`config.mk`:
```
export PLATFORM = ihp-sg13g2
export DESIGN_NAME = cordic_vector
export DESIGN_NICKNAME = d
export VERILOG_FILES = /design/src/rtl/cordic_pkg.sv /design/src/rtl/cordic_vec_chain.sv /design/src/rtl/cordic_vector.sv
export SDC_FILE = /design/constraint.sdc
export NUM_CORES = 2
export LEC_CHECK = 0
export BUFFER_PORTS_ARGS = -buffer_cell sg13g2_buf_2
export CAP_MARGIN = 30
export CORE_MARGIN = 24
export CORE_UTILIZATION = 45
export DETAILED_ROUTE_END_ITERATION = 8
export PLACE_DENSITY = 0.68
export SETUP_SLACK_MARGIN = 0.02
export SYNTH_ARGS = -nofsm -noshare
export SYNTH_HDL_FRONTEND = slang
export SYNTH_HIERARCHICAL = 1
export SYNTH_SLANG_ARGS = --single-unit
```
`constraint.sdc`:
```
create_clock -name clk -period 18.29 [get_ports clk]
set_input_delay 2.7435 -clock clk [delete_from_list [all_inputs] [get_ports clk]]
set_output_delay 2.7435 -clock clk [all_outputs]
set_load 0.05 [all_outputs]
```
`src/rtl/cordic_pkg.sv`:
```
// Shared constants, types and the arctangent table for the CORDIC vectoring engine.
// All angles and magnitudes are Q4.23; the internal x/y datapath widens to Q6.23.
package cordic_pkg;

  localparam int unsigned W      = 27;  // external word width
  localparam int unsigned F      = 23;  // fraction bits
  localparam int unsigned Q      = W - F;
  localparam int unsigned IW     = 29;  // internal x/y width
  localparam int unsigned ITER   = 20;
  localparam int unsigned PER_CY = 2;
  localparam int unsigned NCY    = ITER / PER_CY;
  localparam int unsigned CntW   = 4;

  typedef logic signed [W-1:0]  q_t;
  typedef logic signed [IW-1:0] iq_t;

  localparam q_t PI       = 27'sh1921FB5;
  localparam q_t PI_2     = PI >>> 1;
  localparam q_t CORDIC_K = 27'sh04DBA77;

  typedef enum logic [1:0] {StIdle, StBusy, StComp, StDone} state_e;

  // atan(2^-i) in Q4.23; beyond i=9 the angle equals 2^-i to well under one LSB.
  function automatic q_t atan_lut(input logic [4:0] i);
    q_t a;
    unique case (i)
      5'd0:    a = 27'sh06487ED;
      5'd1:    a = 27'sh03B58CE;
      5'd2:    a = 27'sh01F5B76;
      5'd3:    a = 27'sh00FEADD;
      5'd4:    a = 27'sh007FD57;
      5'd5:    a = 27'sh003FFAB;
      5'd6:    a = 27'sh001FFF5;
      5'd7:    a = 27'sh000FFFF;
      5'd8:    a = 27'sh0008000;
      5'd9:    a = 27'sh0004000;
      5'd10:   a = 27'sh0002000;
      5'd11:   a = 27'sh0001000;
      5'd12:   a = 27'sh0000800;
      5'd13:   a = 27'sh0000400;
      5'd14:   a = 27'sh0000200;
      5'd15:   a = 27'sh0000100;
      5'd16:   a = 27'sh0000080;
      5'd17:   a = 27'sh0000040;
      5'd18:   a = 27'sh0000020;
      5'd19:   a = 27'sh0000010;
      default: a = '0;
    endcase
    return a;
  endfunction

endpackage

```
`src/rtl/cordic_vec_chain.sv`:
```
// Combinational chain of PerCy vectoring micro-rotations starting at stage base_i.
// Each stage drives y toward zero and accumulates the rotated angle in z.
module cordic_vec_chain
  import cordic_pkg::*;
#(
  parameter int unsigned PerCy = PER_CY
) (
  input  logic signed [IW-1:0] x_i,
  input  logic signed [IW-1:0] y_i,
  input  logic signed [W-1:0]  z_i,
  input  logic        [4:0]    base_i,
  output logic signed [IW-1:0] x_o,
  output logic signed [IW-1:0] y_o,
  output logic signed [W-1:0]  z_o
);

  logic signed [IW-1:0] x, y;
  logic signed [W-1:0]  z;
  logic        [4:0]    idx;

  always_comb begin
    x   = x_i;
    y   = y_i;
    z   = z_i;
    idx = base_i;
    for (int k = 0; k < int'(PerCy); k++) begin
      idx = base_i + 5'(k);
      // Both updates must see the pre-update x and y.
      if (!y[IW-1]) begin
        {x, y} = {x + (y >>> idx), y - (x >>> idx)};
        z      = z + atan_lut(idx);
      end else begin
        {x, y} = {x - (y >>> idx), y + (x >>> idx)};
        z      = z - atan_lut(idx);
      end
    end
    x_o = x;
    y_o = y;
    z_o = z;
  end

endmodule

```
`src/rtl/cordic_vector.sv`:
```
// Iterative CORDIC vectoring engine: (x, y) -> (atan2(y, x), |(x, y)|) in Q4.23.
// Holds the handshake FSM, quadrant pre-rotation, zero-input flag and gain compensation.
module cordic_vector
  import cordic_pkg::*;
(
  input  logic                clk,
  input  logic                rst_n,
  input  logic                clk_en,
  input  logic                start,
  input  logic signed [W-1:0] x_i,
  input  logic signed [W-1:0] y_i,
  output logic signed [W-1:0] angle_o,
  output logic signed [W-1:0] mag_o,
  output logic                busy,
  output logic                done
);

  localparam logic signed [IW+W-1:0] MagMax = (IW+W)'(27'h3FFFFFF);

  state_e               state_q, state_d;
  logic    [CntW-1:0]   cnt_q, cnt_d;
  logic signed [IW-1:0] x_q, x_d, y_q, y_d;
  logic signed [W-1:0]  z_q, z_d;
  logic signed [W-1:0]  angle_q, angle_d, mag_q, mag_d;
  logic                 done_q, done_d;
  logic                 zero_q, zero_d;

  logic signed [IW-1:0] xe, ye, cx, cy;
  logic signed [W-1:0]  cz, mag_sat;
  logic        [4:0]    base;
  logic signed [IW+W-1:0] prod, prod_sh;

  assign xe   = {{(IW-W){x_i[W-1]}}, x_i};
  assign ye   = {{(IW-W){y_i[W-1]}}, y_i};
  assign base = 5'(cnt_q) * 5'(PER_CY);

  cordic_vec_chain #(
    .PerCy(PER_CY)
  ) u_chain (
    .x_i   (x_q),
    .y_i   (y_q),
    .z_i   (z_q),
    .base_i(base),
    .x_o   (cx),
    .y_o   (cy),
    .z_o   (cz)
  );

  assign prod    = x_q * CORDIC_K;
  assign prod_sh = prod >>> F;

  always_comb begin
    mag_sat = prod_sh[W-1:0];
    if (prod_sh > MagMax) begin
      mag_sat = 27'h3FFFFFF;
    end else if (prod_sh[IW+W-1]) begin
      mag_sat = '0;
    end
  end

  always_comb begin
    state_d = state_q;
    cnt_d   = cnt_q;
    x_d     = x_q;
    y_d     = y_q;
    z_d     = z_q;
    angle_d = angle_q;
    mag_d   = mag_q;
    done_d  = done_q;
    zero_d  = zero_q;
    unique case (state_q)
      StIdle: begin
        done_d = 1'b0;
        if (start) begin
          cnt_d   = '0;
          zero_d  = (x_i == '0) && (y_i == '0);
          state_d = StBusy;
          // Fold the left half-plane into the right so the chain converges.
          if (!xe[IW-1]) begin
            x_d = xe;
            y_d = ye;
            z_d = '0;
          end else if (!ye[IW-1]) begin
            x_d = ye;
            y_d = -xe;
            z_d = PI_2;
          end else begin
            x_d = -ye;
            y_d = xe;
            z_d = -PI_2;
          end
        end
      end
      StBusy: begin
        x_d   = cx;
        y_d   = cy;
        z_d   = cz;
        cnt_d = cnt_q + 1'b1;
        if (cnt_q == CntW'(NCY - 1)) begin
          state_d = StComp;
        end
      end
      StComp: begin
        angle_d = zero_q ? '0 : z_q;
        mag_d   = zero_q ? '0 : mag_sat;
        done_d  = 1'b1;
        state_d = StDone;
      end
      StDone: begin
        done_d  = 1'b0;
        state_d = StIdle;
      end
      default: state_d = StIdle;
    endcase
  end

  always_ff @(posedge clk or negedge rst_n) begin
    if (!rst_n) begin
      state_q <= StIdle;
      cnt_q   <= '0;
      x_q     <= '0;
      y_q     <= '0;
      z_q     <= '0;
      angle_q <= '0;
      mag_q   <= '0;
      done_q  <= 1'b0;
      zero_q  <= 1'b0;
    end else if (clk_en) begin
      state_q <= state_d;
      cnt_q   <= cnt_d;
      x_q     <= x_d;
      y_q     <= y_d;
      z_q     <= z_d;
      angle_q <= angle_d;
      mag_q   <= mag_d;
      done_q  <= done_d;
      zero_q  <= zero_d;
    end
  end

  assign angle_o = angle_q;
  assign mag_o   = mag_q;
  assign done    = done_q;
  assign busy    = (state_q != StIdle);

endmodule

```
==> metrics.md <==
| Metric | Value |
|---|---|
| N_taps | `0` |
| Final count of negative-setup-slack endpoints | `0` |
| First-pass detailed-route iteration total | `6` |
| #FFs+latches synth | `146` |
| Post-Syn Area | `0.113 mm^2` |
| Metal3 usage | `21.8%` |
| Slowest cell delay on critical path | `0.59 ns` |
| Area overhead of the layout relative to synthesis | `-5.10%` |
| Skew final | `0.0425 ns` |
| Max-fanout violation count | `1` |
| GRT Metal4 Usage | `3.66%` |
| Worst Path Max Fanout | `8` |
| H-tree depth reported by CTS | `5` |
| Worst min-delay path class | `reg -> reg` |
| Total DRC errors in the routed layout | `0` |
| Top-level port count | `114` |
| Number of distinct standard cells referenced by the synthesized netlist | `47` |
| Run status | `finished with violations` |
| Starting utilization of the core area | `45.6%` |
| Die extent in x | `549 um` |
| Type of the worst setup path | `reg -> reg` |
| Metal2 track utilization from global routing | `32.4%` |
| Final RePlAce weighted congestion | `0.661` |
| Required @ worst endpoint | `18.48 ns` |
| Clock slew at reported path FFs | `0.03 ns` |
| Sinks on Clock Net | `146` |
| Arrival time at the worst endpoint | `11.54 ns` |
| Post-DP Area | `0.105 mm^2` |
| Via-to-Cell Ratio | `7.79` |
| Final-layout worst hold slack | `0.279 ns` |
| CP most frequent cell | `sg13g2_buf_1` |
| Number of max-cap violations | `0` |
| Final worst path period need | `11.35 ns` |
| Worst slew margin | `55.5%` |
| Flip-flop cell with the highest count after synthesis | `sg13g2_dfrbpq_1` |
| Floorplan row count | `131` |
| TritonCTS clock tree | `built` |
| Final net count | `9804` |
| Number of buffers inserted by post-CTS setup repair | `0` |
| Portion of the post-synthesis area used by sequential elements | `6.33%` |
| First-pass GRT wire length | `506000 um` |
| Detailed Route WL | `349000 um` |
| Hold-fix buffer count after cts | `0` |
| Hold Vio Cnt, Final | `0` |
| Worst skew pair latency | `0.34 ns` |
| Die outline area | `0.302 mm^2` |
| Buffer cell driving the clock tree root | `sg13g2_buf_16` |
| Placed wire-length estimate after detailed placement | `293000 um` |
| Post-route fraction of the period consumed by the critical path | `62.1%` |
| Placed cells | `9695` |
| Antenna violations before repair | `6` |
| Most congested layer reported by global routing | `Metal2` |
| Layout cell share with drive strength beyond 1 | `3.58%` |
| Count of instances resized after the clock tree is built | `0` |
| Fin area | `0.107 mm^2` |
| Vias in the first global route | `67756` |
| Failing checks | `max-fanout violations` |
| Floorplan core area | `0.248 mm^2` |
| Slowest cell on the critical path | `sg13g2_a221oi_1` |
| Total grt overflow | `0` |
| Slew @ Worst Pin | `1.12 ns` |
| Number of CTS-inserted buffers | `49` |
| Achievable frequency | `0.0881 GHz` |
| Crit. End Element | `flip-flop` |
| Gr usage total | `14.2%` |
| Synth warn | `4` |
| Syn Area/Cell | `11.0 um^2` |
| Cell Count, Final, Fillers Out | `9759` |
| Number of buffers on the longest clock path | `3` |
| Synth Instances | `10237` |
| FF+latch area | `0.00715 mm^2` |
| Count of filler cells inserted in the layout | `16030` |
| DR WL/cell | `35.8 um` |
| Fin. max-slew vios | `0` |
| Leading cell types by total area after synthesis | `sg13g2_xnor2_1 (12%), sg13g2_o21ai_1 (8.3%), sg13g2_dfrbpq_1 (6.3%), sg13g2_nand2_1 (6.3%), sg13g2_a21oi_1 (5.9%)` |
| Setup TNS Final | `0 ns` |
| Total area of multi-input combinational cells | `0.0893 mm^2` |
| Pin count of the biggest net entering global routing | `135` |
| Count of buffers from port buffering | `112` |
| Share of the synthesized area in the top cell type | `11.7%` |
| Total via count after detailed routing | `75992` |
| Setup crit start kind | `flip-flop` |
| DR iter-0 viols | `8566` |
| Post-DRT Antenna Nets | `0` |
| Y dimension of the die | `549 um` |
| Cell type with the largest total area after synthesis | `sg13g2_xnor2_1` |
| Setup repair after global routing missed its margin | `no` |
==> worst paths after layout <==
check / start / endpoint / slack, ns / depth (start not counted)
setup / recovery: cnt_q[0] / x_q[28] / 6.94 / 56
hold / removal: angle_o[26] / angle_o[26] / 0.28 / 2
setup reg to reg: cnt_q[0] / x_q[28] / 6.94 / 56
hold reg to reg: angle_o[26] / angle_o[26] / 0.28 / 2
max in group asynchronous: rst_n / angle_o[15] / 13.96 / 7
min in group asynchronous: rst_n / mag_o[13] / 2.65 / 1
==> per-stage QoR <==
stage	setup slack [ns]	util, %
after floorplan	11.47	-
after global placement	7.81	42.3
after detailed placement	7.56	42.3
after CTS	7.35	43.2
after global routing	6.31	43.2
final	6.94	43.2
==> area by class of cell <==
class / count / area share [%]
Antenna cell: 1 / 0.00507
Clock buffer: 49 / 2.07
Clock inverter: 14 / 0.0710
Inverter: 316 / 1.64
Multi-Input combinational cell: 8329 / 83.2
Sequential cell: 146 / 6.67
Tie cell: 2 / 0.0135
Timing Repair Buffer: 902 / 6.29
==> registers in the layout, indices dropped and copies added (netlist names) <==
name     cells
angle_o     27
cnt_q        4
done         1
mag_o       26
state_q      2
x_q         29
y_q         29
z_q         27
zero_q       1
==> per-layer routing <==
layer | part of all wire, % | wire length (um)
Metal4 | 16 | 55100
Metal5 | 1.4 | 4910
Metal2 | 41 | 143000
Metal3 | 42 | 147000
==> worst max-delay path: cells and delay by family (launching register included) <==
family,cells,cell delay (ns)
AND/OR/NAND/NOR,16,3.33
buffers and inverters,13,2.67
flip-flops,1,0.17
multiplexers,2,0.41
AO/OA/AOI/OAI,25,4.58
==> cells by family (layout without fill, tap and decap cells) <==
family / Yosys count / in the layout / share of synthesized area, %
flops: 146 / 146 / 6.33
simple gates: 4149 / 4149 / 32.6
buf+inv: 1761 / 1281 / 14.7
mux: 310 / 310 / 6.60
compound gates: 2716 / 2716 / 24.9
xor+xnor: 1154 / 1154 / 14.8
other cells: 1 / 3 / 0.00642
==> synthesized netlist by cell type (5+ instances only) <==
master,count
sg13g2_a21o_1,318
sg13g2_a21oi_1,732
sg13g2_a21oi_2,32
sg13g2_a221oi_1,311
sg13g2_a22oi_1,281
sg13g2_and2_1,255
sg13g2_and3_1,97
sg13g2_and3_2,5
sg13g2_and4_1,58
sg13g2_buf_1,770
sg13g2_buf_16,15
sg13g2_buf_2,380
sg13g2_buf_4,165
sg13g2_buf_8,115
sg13g2_dfrbpq_1,146
sg13g2_inv_1,302
sg13g2_inv_2,11
sg13g2_mux2_1,216
sg13g2_mux4_1,92
sg13g2_nand2_1,982
sg13g2_nand2_2,43
sg13g2_nand2b_1,294
sg13g2_nand3_1,366
sg13g2_nand3b_1,78
sg13g2_nand4_1,145
sg13g2_nor2_1,868
sg13g2_nor2_2,25
sg13g2_nor2b_1,161
sg13g2_nor2b_2,10
sg13g2_nor3_1,305
sg13g2_nor3_2,24
sg13g2_nor4_1,108
sg13g2_nor4_2,26
sg13g2_o21ai_1,1040
sg13g2_or2_1,176
sg13g2_or3_1,84
sg13g2_or4_1,34
sg13g2_xnor2_1,908
sg13g2_xor2_1,246
==> layout by cell type, fill, tap and decap left out, drive strengths merged, types with 320 or more instances in the layout <==
master / Yosys / routed
xnor2: 908 / 908
inv: 316 / 330
nand2: 1025 / 1025
o21ai: 1040 / 1040
buf: 1445 / 951
a21o: 320 / 320
nor2: 893 / 893
a21oi: 764 / 764
nor3: 329 / 329
nand3: 366 / 366
Power is left out: the tool's default activity adds up to more than one toggle a clock period on the data nets, which glitch-free logic cannot reach.
